[config.mk]
export PLATFORM = asap7
export DESIGN_NAME = nibble_sort4_ctrl_flat
export DESIGN_NICKNAME = d
export VERILOG_FILES = /design/src/rtl/nibble_sort_pkg.sv /design/src/rtl/nibble_sort4_ctrl_if.sv /design/src/rtl/mag_cmp4.sv /design/src/rtl/nibble_sort4_ctrl.sv /design/src/flat_wrapper.sv
export SDC_FILE = /design/constraint.sdc
export NUM_CORES = 1
export LEC_CHECK = 0
export BUFFER_PORTS_ARGS = -buffer_cell BUFx2_ASAP7_75t_R
export CAP_MARGIN = 40
export CORE_MARGIN = 1.5
export CORE_UTILIZATION = 30
export CORNER = TC
export CTS_CLUSTER_DIAMETER = 5
export DETAILED_ROUTE_END_ITERATION = 6
export PLACE_DENSITY = 0.46
export SLEW_MARGIN = 25
export SYNTH_ARGS = -nofsm -noshare
export SYNTH_HDL_FRONTEND = slang
export SYNTH_SLANG_ARGS = --single-unit
[constraint.sdc]
# times in ps, capacitances in fF
create_clock -name clk -period 830 [get_ports clk]
set_clock_uncertainty 20 [all_clocks]
set_input_delay 41.5 -clock clk [delete_from_list [all_inputs] [get_ports clk]]
set_output_delay 41.5 -clock clk [all_outputs]
set_load 1 [all_outputs]
[src/rtl/nibble_sort_pkg.sv]
// Shared types and constants for the four-nibble sorter.
// The schedule lookup maps each step to the left index of the pair it compares.
package nibble_sort_pkg;

  typedef enum logic [1:0] {
    IDLE = 2'd0,
    SORT = 2'd1,
    DONE = 2'd2
  } state_e;

  localparam int         NUM_STEPS = 6;
  localparam logic [2:0] LAST_STEP = 3'(NUM_STEPS - 1);

  // Three passes of a four-element bubble sort, shrinking by one pair each pass.
  function automatic logic [1:0] pair_idx(input logic [2:0] step);
    case (step)
      3'd0:    pair_idx = 2'd0;
      3'd1:    pair_idx = 2'd1;
      3'd2:    pair_idx = 2'd2;
      3'd3:    pair_idx = 2'd0;
      3'd4:    pair_idx = 2'd1;
      default: pair_idx = 2'd0;
    endcase
  endfunction

endpackage

[src/rtl/nibble_sort4_ctrl_if.sv]
// Producer/consumer bus of the nibble sorter.
// The master drives requests and samples results; the slave is the sorter.
interface nibble_sort4_ctrl_if;
  logic        start;
  logic        desc;
  logic [15:0] data_in;
  logic        busy;
  logic        done;
  logic [15:0] data_out;
  logic [2:0]  swap_cnt;

  modport master (
    output start, desc, data_in,
    input  busy, done, data_out, swap_cnt
  );

  modport slave (
    input  start, desc, data_in,
    output busy, done, data_out, swap_cnt
  );
endinterface

[src/rtl/mag_cmp4.sv]
// Purely combinational 4-bit unsigned magnitude comparator.
// Exactly one of l/e/g is high for any input pair.
module mag_cmp4 (
  input  logic [3:0] a,
  input  logic [3:0] b,
  output logic       l,
  output logic       e,
  output logic       g
);
  assign l = (a < b);
  assign e = (a == b);
  assign g = (a > b);
endmodule

[src/rtl/nibble_sort4_ctrl.sv]
// Sorts four nibbles with a fixed six-step bubble schedule on one shared comparator.
// Results are published only when a sort runs to completion.
module nibble_sort4_ctrl
  import nibble_sort_pkg::*;
(
  input  logic                 clk,
  input  logic                 rst,
  nibble_sort4_ctrl_if.slave   bus
);

  state_e            state_q, state_d;
  logic [2:0]        step_q, step_d;
  logic [3:0][3:0]   r_q, r_d;
  logic              desc_q, desc_d;
  logic [2:0]        swap_int_q, swap_int_d;
  logic [15:0]       data_out_q, data_out_d;
  logic [2:0]        swap_cnt_q, swap_cnt_d;

  logic [1:0]        idx;
  logic [3:0]        op_a, op_b;
  logic              cmp_l, cmp_e, cmp_g;
  logic              do_swap;
  logic [3:0][3:0]   r_swapped;

  assign idx  = pair_idx(step_q);
  assign op_a = r_q[idx];
  assign op_b = r_q[idx + 2'd1];

  mag_cmp4 u_cmp (
    .a (op_a),
    .b (op_b),
    .l (cmp_l),
    .e (cmp_e),
    .g (cmp_g)
  );

  // Equal operands never swap, which keeps the sort stable.
  assign do_swap = !cmp_e && (desc_q ? cmp_l : cmp_g);

  always_comb begin
    // NOTE: every signal gets a default first so no path leaves it unassigned (no latches).
    r_swapped = r_q;
    if (do_swap) begin
      r_swapped[idx]        = op_b;
      r_swapped[idx + 2'd1] = op_a;
    end
  end

  always_comb begin
    state_d    = state_q;
    step_d     = step_q;
    r_d        = r_q;
    desc_d     = desc_q;
    swap_int_d = swap_int_q;
    data_out_d = data_out_q;
    swap_cnt_d = swap_cnt_q;

    case (state_q)
      IDLE: begin
        if (bus.start) begin
          r_d        = bus.data_in;
          desc_d     = bus.desc;
          step_d     = 3'd0;
          swap_int_d = 3'd0;
          state_d    = SORT;
        end
      end
      SORT: begin
        r_d        = r_swapped;
        swap_int_d = swap_int_q + {2'b00, do_swap};
        if (step_q == LAST_STEP) begin
          data_out_d = r_swapped;
          swap_cnt_d = swap_int_q + {2'b00, do_swap};
          step_d     = 3'd0;
          state_d    = DONE;
        end else begin
          step_d = step_q + 3'd1;
        end
      end
      DONE:    state_d = IDLE;
      default: state_d = IDLE;
    endcase
  end

  always_ff @(posedge clk) begin
    // NOTE: sequential state uses non-blocking assignments so all flops update together.
    if (rst) begin
      state_q    <= IDLE;
      step_q     <= 3'd0;
      r_q        <= '0;
      desc_q     <= 1'b0;
      swap_int_q <= 3'd0;
      data_out_q <= 16'h0000;
      swap_cnt_q <= 3'd0;
    end else begin
      state_q    <= state_d;
      step_q     <= step_d;
      r_q        <= r_d;
      desc_q     <= desc_d;
      swap_int_q <= swap_int_d;
      data_out_q <= data_out_d;
      swap_cnt_q <= swap_cnt_d;
    end
  end

  assign bus.busy     = (state_q != IDLE);
  assign bus.done     = (state_q == DONE);
  assign bus.data_out = data_out_q;
  assign bus.swap_cnt = swap_cnt_q;

endmodule

[src/flat_wrapper.sv]
// flat-port wrapper written by rule: the top's interface ports become plain ports
module nibble_sort4_ctrl_flat import nibble_sort_pkg::*;
  (clk, rst, bus_start, bus_desc, bus_data_in, bus_busy, bus_done, bus_data_out, bus_swap_cnt);
  nibble_sort4_ctrl_if bus_i ();
  input  logic clk;
  input  logic rst;
  input wire logic [$bits(bus_i.start)-1:0] bus_start;
  input wire logic [$bits(bus_i.desc)-1:0] bus_desc;
  input wire logic [$bits(bus_i.data_in)-1:0] bus_data_in;
  output wire logic [$bits(bus_i.busy)-1:0] bus_busy;
  output wire logic [$bits(bus_i.done)-1:0] bus_done;
  output wire logic [$bits(bus_i.data_out)-1:0] bus_data_out;
  output wire logic [$bits(bus_i.swap_cnt)-1:0] bus_swap_cnt;
  assign bus_i.start = bus_start;
  assign bus_i.desc = bus_desc;
  assign bus_i.data_in = bus_data_in;
  assign bus_busy = bus_i.busy;
  assign bus_done = bus_i.done;
  assign bus_data_out = bus_i.data_out;
  assign bus_swap_cnt = bus_i.swap_cnt;
  nibble_sort4_ctrl u_core (.clk(clk), .rst(rst), .bus(bus_i));
endmodule
* Yosys cells after proc, flatten, opt, wreduce, memory -nomap -nowiden *
Index checks and enable logic that the tools add are counted.

cells by class
  equality and inequality tests = 9
  multiplexer cells = 22
  add/subtract/negate cells = 3
  reduce and logical (&&, ||, !) cells = 12
  magnitude comparators = 6

operators with widths
  operator                                                     number
  bitwise mux 16 bit                                           2
  2-to-1 mux 16 bit                                            2
  case mux 16 bit (2 select lines)                             1
  binary-select mux 4 bit (select 2 bit)                       2
  demux 4 bit (select 2 bit)                                   2
  2-to-1 mux 4 bit                                             4
  case mux 3 bit (2 select lines)                              2
  case mux 2 bit (2 select lines)                              2
  AND reduction 2 bit                                          4
  == test 3 bit (second input constant)                        2
  less-than comparator 2 x 3 -> 1 bit (second input constant)  2
  2-to-1 mux 3 bit                                             2
  == test 4 bit                                                1
  >= comparator 2 x 1 -> 1 bit (second input constant)         2
  greater-than comparator 4 bit                                1
  less-than comparator 4 bit                                   1
  2-to-1 mux 2 bit                                             2
  nonzero test 2 bit                                           2
  adder 3 x 1 -> 3 bit                                         1
  adder 3 x 1 -> 3 bit (second input constant)                 1
  == test 3 x 1 -> 1 bit (second input constant)               1
  == test 3 x 2 -> 1 bit (second input constant)               1
  logical AND 1 bit                                            3
  adder 2 x 1 -> 2 bit (second input constant)                 1
  other kinds (8)                                              8

storage, ports and cells
  input bits = 20
  register bits after elaboration = 44
  word-level logic and storage cells = 62

* Longest topological paths before layout *
Gate-level depths: netlist of run 1.

  word-level depth = 11
  mapped depth = 11
  depth with buffers taken out = 9

* Modules after synthesis *
Synthesis of run 1 repeated with hierarchy kept, for this count alone.

second synthesis, totals
  cells, all modules = 347
  area, all modules = 42.442 um^2

by module, submodules not included
  module             cells each  seq. area each (um^2)  times used  area each (um^2)
  nibble_sort4_ctrl  329         12.830                 1           40.445
  mag_cmp4           18          0.000                  1           1.997

* Worst setup path before layout of run 1 *
No wires, ideal clock.

  path type = register -> register
  start point = register u_core.step_q[2]
  end point = register u_core.r_q[11] (netlist bit)
  library setup time = 20.4 ps
  buffers on the path = 2
  slack = 396.1 ps
  arrival time = 393.5 ps
  required time = 789.6 ps
  cell stages (with the launch flop) = 12
  cell sequence = DFFHQNx1 -> NAND2x1 -> BUFx6f -> NOR2x1 -> AO221x2 -> XNOR2x1 -> OR3x1 -> OR3x1 -> BUFx6f -> AND4x1 -> OAI22x1 -> AO221x1

on the way
  word-level cells in the longest chain between the ends = 11
  elaborated cells on any way between the ends = 30
  classes of those cells = add/sub: 1; order compare: 6; eq/ne: 4; mux: 14; reduce/logical: 5

RTL lines
  item                                                            RTL line                                          source
  start: declaration                                              nibble_sort4_ctrl.sv:12                           logic [2:0] step_q, step_d;
  start signal: assignment                                        nibble_sort4_ctrl.sv:97                           step_q <= step_d;
  == test 3 x 1 -> 1 bit / == test 3 bit (equally long branches)  nibble_sort_pkg.sv:16                             case (step)
  OR reduction 2 bit (no line)                                    -
  case mux 2 bit (2 select lines) *                               nibble_sort_pkg.sv:16
  adder 2 x 1 -> 2 bit (tied with other cells)                    nibble_sort4_ctrl.sv:27, nibble_sort4_ctrl.sv:45
  binary-select mux 4 bit (select 2 bit) (tied with other cells)  nibble_sort4_ctrl.sv:27                           assign op_b = r_q[idx + 2'd1];
  2-to-1 mux 4 bit (implied by the code) (tied with other cells)  nibble_sort4_ctrl.sv:27
  greater-than comparator 4 bit (tied with other cells)           mag_cmp4.sv:12                                    assign g = (a > b);
  2-to-1 mux 1 bit (tied with other cells)                        nibble_sort4_ctrl.sv:38                           assign do_swap = !cmp_e && (desc_q ? cmp_l : cmp_g);
  logical AND 1 bit / bitwise mux 16 bit (equally long branches)  nibble_sort4_ctrl.sv:38, nibble_sort4_ctrl.sv:45
  2-to-1 mux 16 bit *                                             nibble_sort4_ctrl.sv:43                           if (do_swap) begin
  case mux 16 bit (2 select lines) *                              nibble_sort4_ctrl.sv:58                           case (state_q)
  end signal: assignment                                          nibble_sort4_ctrl.sv:98                           r_q <= r_d;
  end: declaration                                                nibble_sort4_ctrl.sv:13                           logic [3:0][3:0] r_q, r_d;

Every way passes the cells marked *; elsewhere a longest branch is shown, timed or not. The select of a mux whose other input is x is not followed.
A chain may end at the register's enable or synchronous reset.

* Worst setup path after layout of run 1 *
  start point = register u_core.step_q[2]
  end point = register u_core.r_q[6] (netlist bit)

The elaborated chain is that of the path after synthesis.

==> results of run 1 <==
[cell families (layout without fill, tap and decap cells)]
| group | count (synthesis) | after routing | share of synthesized area, % |
|---|---|---|---|
| adder cells (fa/ha/maj) | 2 | 2 | 0.598 |
| AND/OR/NAND/NOR | 107 | 107 | 21.4 |
| XOR/XNOR | 3 | 3 | 1.07 |
| AO/OA/AOI/OAI | 149 | 149 | 39.5 |
| buffers and inverters | 75 | 104 | 9.75 |
| flip-flops | 44 | 44 | 27.7 |
[routing by layer]
| layer | wire length [µm] | up-vias | share of wire, % | global-route usage [%] |
|---|---|---|---|---|
| M1 | - | 1465 | - | - |
| M2 | 517 | 2132 | 42 | 14.0 |
| M3 | 608 | 181 | 49 | 12.3 |
| M4 | 71 | 38 | 5.8 | 1.51 |
| M5 | 32 | 0 | 2.6 | 1.61 |
| M6 | 0 | 0 | 0 | 0 |
| M7 | 0 | - | 0 | 0 |
[cells in the mapped netlist, drive strengths merged, types with 3 or more instances]
master  count  area share [%]
AND5        3            0.75
BUF        28             5.3
OAI21       6             1.5
DFFHQN     44              28
AND2        9             1.7
AO221      11             3.5
INV        47             4.5
AND4       11             2.4
OA211      33             8.3
OAI22      12             3.8
OR3        20             3.8
OR4        10             2.2
AO32        9             2.3
AND3       13             2.5
XNOR2       3             1.1
AOI221      3             1.3
AO21       13             2.5
OA21       42             9.2
AOI211      5             1.9
OR2         7             1.3
NOR2       17             3.2
NAND2      15             2.8
OA22        6             1.9
[power by group]
group / switching, µW / internal [µW] / leakage, µW
Combinational: 46.9 / 34.9 / 0.0340
Sequential: 7.52 / 68.3 / 0.00976
Clock: 20.5 / 15.5 / 0.000870
[worst paths after layout]
check	startpoint	end	slack (ps)	cells past startpoint
max	u_core.step_q[2]	u_core.r_q[6]	221	9
min	rst	u_core.step_q[1]	5	2
max reg2reg	u_core.step_q[2]	u_core.r_q[6]	221	9
min reg2reg	u_core.bus.data_out[7]	u_core.bus.data_out[7]	39	1
[repair_timing]
item	CTS	global route
hold buffers	8	0
endpoints found under the hold margin	8	0
endpoints found under the setup margin	0	0
resized for setup	0	0
[stage by stage]
| step | worst slack [ps] | util (%) |
|---|---|---|
| global route | 202 | 33.9 |
| floorplan | 396 | - |
| finish | 221 | 33.9 |
| detailed placement | 228 | 33.0 |
| CTS | 229 | 33.9 |
| global placement | 237 | 33.0 |
[sequential cells by signal, indices dropped and copies added (netlist names)]
| register | count |
|---|---|
| u_core.bus.data_out | 16 |
| u_core.r_q | 16 |
| u_core.bus.swap_cnt | 3 |
| u_core.step_q | 3 |
| u_core.swap_int_q | 3 |
| u_core.state_q | 2 |
| u_core.desc_q | 1 |
[worst max-delay path: cells and delay by family, from the launching register on]
kind | cells | cell delay [ps]
simple gates | 4 | 236
compound gates | 4 | 185
xor+xnor | 1 | 30
flops | 1 | 118
[area by class of cell]
class                      count  share of cell area [%]
timing repair buffer          49                    7.05
multi-input combinational    261                    57.0
sequential                    44                    25.2
tap                           90                    5.16
clock buffer                   8                    1.52
inverter                      47                    4.07
==> impl_results.rst, run 1 <==
.. list-table::
   :header-rows: 1

   * - Metric
     - Value
   * - Status
     - finished, final reports clean
   * - Critical Path Sink Type
     - flop
   * - Number of warnings printed during yosys synthesis
     - 1
   * - Placer congestion estimate
     - 0.565
   * - Die span in y
     - 15.4 µm
   * - Final hold violation count
     - 0
   * - Clock net sink count
     - 44
   * - Die Width
     - 15.4 µm
   * - Final Setup Violations
     - 0
   * - Half-perimeter wire length of the detailed placement result
     - 895 µm
   * - Count of filler cells inserted in the layout
     - 734
   * - Post-Synthesis Net Count
     - 400
   * - Portion of the post-synthesis area used by sequential elements
     - 27.7%
   * - Detail Route Antenna Nets
     - 0
   * - Residual DRC count
     - 0
   * - Cell variety after synth
     - 36
   * - Peak per-stage delay on the critical path
     - 118 ps
   * - Inserted Diodes
     - 0
   * - Post-Syn Area
     - 46.4 µm²
   * - Via count of the first global-routing pass
     - 3456
   * - Global-route wire length before repair
     - 1.88 mm
   * - Worst-path fanout max
     - 22
   * - Top Ports
     - 41
   * - Data arrival time at the worst-slack endpoint
     - 635 ps
   * - Number of port buffers
     - 40
   * - Final critical-path required period
     - 609 ps
   * - Startpoint kind of the worst setup timing path
     - flop
   * - Die Footprint
     - 238 µm²
   * - Worst-case headroom to the max-slew limit
     - 43.1%
   * - Synth Area per Inst
     - 0.122 µm²
   * - Transition at the pin with the smallest max-transition slack
     - 182 ps
   * - Final clock period utilization by the worst path
     - 73.4%
   * - Total non-filler cell area in the finished layout
     - 50.9 µm²
   * - RSZ-0062 raised after global routing
     - false
   * - Post-route insts no fill
     - 499
   * - Peak ir drop on the vdd network
     - 0.653 mV
   * - Area of the core
     - 150 µm²
   * - Number of instances in the placed design
     - 483
   * - Cell-by-cell listing of the critical path
     - NAND2x1 -> NOR2x1 -> AO221x2 -> XNOR2x1 -> NOR3x1 -> AOI221x1 -> OR3x1 -> OAI22x1 -> AO221x1
   * - Pin count of the biggest net entering global routing
     - 48
   * - Power density of the placed cells
     - 3810 nW/µm²
   * - Share of final-layout standard cells stronger than drive strength 1
     - 40.1%
   * - Number of nets in the finished design
     - 428
   * - Multi-input combinational cell area
     - 29.0 µm²
   * - Register bit total from synthesis
     - 44
   * - Clock root buffer
     - BUFx4
   * - Wirelength, routed
     - 1.23 mm
   * - Detailed-route vias per instance
     - 7.65
   * - Hold slack final
     - 5.16 ps
   * - Clock slew at reported path FFs
     - 25 ps
   * - Class of the tightest hold or removal check
     - input pin to flop
   * - Max Cap Viol
     - 0
   * - CTS tree
     - done
   * - Total cell area at the placement stage
     - 49.5 µm²
   * - CTS HTree Levels
     - 2
   * - Top FF cell, synth
     - DFFHQNx1
   * - Buffer levels on the longest clock path
     - 2
   * - Initial standard-cell utilization of the core
     - 30.8%
   * - Async set-reset flop share out of synthesis
     - 0%
   * - Buffers inserted during post-CTS setup optimization
     - 0
   * - Most common cell after layout, fill and taps aside
     - BUFx2
   * - Cts bufs inserted
     - 5
   * - Std cell rows
     - 45
   * - Power after layout
     - 194 µW
   * - Cell count after synthesis
     - 380
   * - CP max-delay cell
     - DFFHQNx1
   * - Required time of the critical path
     - 856 ps
   * - Max-slew violation count
     - 0
   * - Initial drt markers
     - 139
   * - Highest-count cells in the layout ignoring fill and taps
     - 50 x BUFx2, 46 x INVx1, 44 x DFFHQNx1
   * - Total via count after detailed routing
     - 3816
   * - Overall routing resource usage
     - 6.10%
   * - Final sum of negative setup slack
     - 0 ps
   * - Critical path start-end classification
     - flop to flop
   * - DR WL/cell
     - 2.46 µm
   * - Length of the first detailed-routing pass in iterations
     - 4
   * - Relative area change from synthesis to final layout
     - 9.78%
   * - Fmax
     - 1640 MHz
   * - Insertion delay to the later sink of the worst-skew pair
     - 58 ps
   * - Global route overflow
     - 0
   * - Leakage
     - 0.0446 µW
   * - Register area
     - 12.8 µm²
(Power assumes the default switching activity.)
==> run 2, diff against run 1 <==
Settings changed: ABC_AREA set to 1, PLACE_DENSITY 0.46 to 0.47.
Clock period 830 ps to 510 ps, I/O delays scaled along.
==> impl_results.rst, run 2 <==
.. list-table::
   :header-rows: 1

   * - Metric
     - Value
   * - Final Setup Violations
     - 0
   * - Cell internal power dissipation
     - 184 µW
   * - Die Footprint
     - 236 µm²
   * - Final clock period utilization by the worst path
     - 96.0%
   * - Reg power frac
     - 37.8%
   * - Half-perimeter wire length of the detailed placement result
     - 785 µm
   * - Top FF cell, synth
     - DFFHQNx1
   * - Clock net sink count
     - 44
   * - Status
     - finished, final reports clean
   * - Share of final-layout standard cells stronger than drive strength 1
     - 35.6%
   * - DR WL/cell
     - 1.82 µm
   * - Most common cell after layout, fill and taps aside
     - BUFx2
   * - Critical Path Sink Type
     - flop
   * - Clock network fraction of total power
     - 21.4%
   * - Startpoint kind of the worst setup timing path
     - flop
   * - Worst-path fanout max
     - 12
   * - Wirelength, routed
     - 1.01 mm
   * - Cell types occupying the most area after synthesis
     - DFFHQNx1 28%, OAI21x1 12%, NAND2x1 10%, AOI21x1 7.6%, NOR2x1 6.9%
   * - Final sum of negative setup slack
     - 0 ps
   * - Worst-case headroom to the max-slew limit
     - 55.7%
   * - Die Width
     - 15.4 µm
   * - Initial drt markers
     - 62
   * - Hold slack final
     - 1.84 ps
   * - Number of warnings printed during yosys synthesis
     - 1
   * - Max-slew violation count
     - 0
   * - Cell taking the most area after synthesis
     - DFFHQNx1
   * - Detailed-route vias per instance
     - 6.11
   * - Cell variety after synth
     - 30
   * - Relative contribution of combinational cells to total power
     - 40.8%
   * - Required time of the critical path
     - 548 ps
   * - Global-route wire length before repair
     - 1.60 mm
   * - Peak ir drop on the vdd network
     - 1.56 mV
   * - Switching fraction of total power
     - 38.5%
   * - Synth Area per Inst
     - 0.120 µm²
   * - Max Cap Viol
     - 0
   * - Portion of the post-synthesis area used by sequential elements
     - 27.9%
   * - CTS tree
     - done
   * - Power density of the placed cells
     - 5470 nW/µm²
   * - Overall routing resource usage
     - 5.41%
   * - Initial standard-cell utilization of the core
     - 30.6%
   * - Total via count after detailed routing
     - 3367
   * - Most common cell in the netlist
     - INVx1
   * - Buffer levels on the longest clock path
     - 2
   * - Data arrival time at the worst-slack endpoint
     - 528 ps
   * - Routed M2 length
     - 486 µm
   * - Leakage
     - 0.0477 µW
   * - Critical path start-end classification
     - flop to flop
   * - Async set-reset flop share out of synthesis
     - 0%
   * - Via count of the first global-routing pass
     - 3184
   * - List of most frequent post-synthesis cells
     - 56 x INVx1, 55 x NAND2x1, 48 x OAI21x1, 44 x DFFHQNx1, 36 x NOR2x1
   * - Class of the tightest hold or removal check
     - input pin to flop
   * - Cell count after synthesis
     - 383
   * - Placer congestion estimate
     - 0.538
   * - Highest-count cells in the layout ignoring fill and taps
     - 74 x BUFx2, 56 x INVx1, 55 x NAND2x1
   * - Global route overflow
     - 0
   * - Transition at the pin with the smallest max-transition slack
     - 142 ps
   * - Detail Route Antenna Nets
     - 0
   * - Fmax
     - 2040 MHz
   * - Top Ports
     - 41
   * - Area fraction of the dominant cell type after synthesis
     - 27.9%
   * - Worst slack after detailed placement
     - 15.8 ps
   * - Number of instances in the placed design
     - 505
   * - Length of the first detailed-routing pass in iterations
     - 2
   * - Insertion delay to the later sink of the worst-skew pair
     - 59 ps
   * - Number of port buffers
     - 40
   * - Post-Synthesis Net Count
     - 403
   * - Relative area change from synthesis to final layout
     - 19.2%
   * - Register bit total from synthesis
     - 44
   * - Wire length on M4
     - 56 µm
   * - Final hold violation count
     - 0
   * - Post-Syn Area
     - 46.0 µm²
   * - Std cell rows
     - 45
   * - Minimum setup slack in the final design
     - 20.3 ps
   * - Clock root buffer
     - BUFx4
   * - Die span in y
     - 15.4 µm
   * - Area of the core
     - 150 µm²
   * - Clock slew at reported path FFs
     - 25 ps
   * - CTS HTree Levels
     - 2
   * - Wire length on M3
     - 436 µm
   * - Number of nets in the finished design
     - 480
   * - Cts bufs inserted
     - 5
   * - Final critical-path required period
     - 490 ps
   * - RSZ-0062 raised after global routing
     - false
   * - Inserted Diodes
     - 0
   * - Post-route insts no fill
     - 551
   * - Net switching power
     - 115 µW
   * - Residual DRC count
     - 0
   * - Pin count of the biggest net entering global routing
     - 28
[run 2: cell count changes after synthesis, moves of 18 or more]
cell / before / now
AOI21x1: 1 / 30
NAND2x1: 15 / 55
NOR2x1: 17 / 36
OA211x2: 33 / 5
OAI21x1: 6 / 48
OR3x1: 20 / 2
[run 2: critical path, cell delays in order, from the launching register on]
cell and delay, ps:
DFFHQNx1 60, BUFx6f 25, XNOR2x1 24, OAI21x1 43, BUFx3 34, NOR2x2 12
NOR2x2 19, INVx1 17, NOR2x1 20, NOR3x1 17, NAND2x1 15, NOR2x1 16
INVx1 15, OAI21x1 24, BUFx6f 33, NAND2x1 17, OAI21x1 18, OAI21x1 15
AOI21x1 12, BUFx2 25
[run 2: per-stage QoR]
stage,util [%],power (µW),area (µm²)
after floorplan,-,216,46.0
after detailed placement,33.8,231,50.8
after global placement,33.8,230,50.8
after CTS,35.8,297,53.8
final,36.5,300,54.8
after global routing,36.5,312,54.8
[run 2: path summary, 6_finish.rpt]
| path | startpoint | end | slack, ps | cells past startpoint |
|---|---|---|---|---|
| worst min register to register | u_core.bus.data_out[2] | u_core.bus.data_out[2] | 46 | 2 |
| worst max register to register | u_core.step_q[2] | u_core.r_q[11] | 20 | 19 |
| worst min-delay path | bus_data_in[14] | u_core.r_q[14] | 2 | 5 |
| worst max-delay path | u_core.step_q[2] | u_core.r_q[11] | 20 | 19 |
[run 2: metal layers]
layer,global-route usage (%),vias up,part of all wire (%)
M7,0,-,0
M6,0,0,0
M5,1.50,0,2.6
M4,1.76,18,5.6
M2,13.5,1855,48
M3,9.59,102,43
M1,-,1392,-
[run 2: kinds of logic (layout without fill, tap and decap cells)]
kind of cell,after synthesis,count (layout),synth area share [%]
AOI/OAI and AO/OA,138,138,35.6
and+or+nand+nor,117,117,24.2
xor gates and xnor gates,7,7,2.54
DFF,44,44,27.9
buffers and inverters,77,155,9.67
[run 2: what timing repair did]
item | 4_1_cts | 5_1_grt
setup buffers | 0 | 5
endpoints found under the setup margin | 0 | 14
gates resized for setup | 0 | 3
hold buffers | 30 | 3
endpoints found under the hold margin | 18 | 3
[run 2: layout make-up]
type	instances	area, µm²
clock buffers	7	0.787
clock inverters	1	0.0729
fillers	793	95.5
inverters	57	2.54
multi-input cells	262	28.8
flip-flops and latches	44	12.8
well taps	90	2.62
repair buffers	90	7.10
[run 2: power groups by stage]
| stage | clock network (µW) | logic [µW] | registers (µW) |
|---|---|---|---|
| after floorplan | 0 | 99.1 | 117 |
| after global placement | 0 | 113 | 118 |
| after detailed placement | 0 | 113 | 118 |
| after CTS | 66.1 | 117 | 113 |
| after global routing | 69.2 | 129 | 114 |
| final | 64.1 | 122 | 113 |
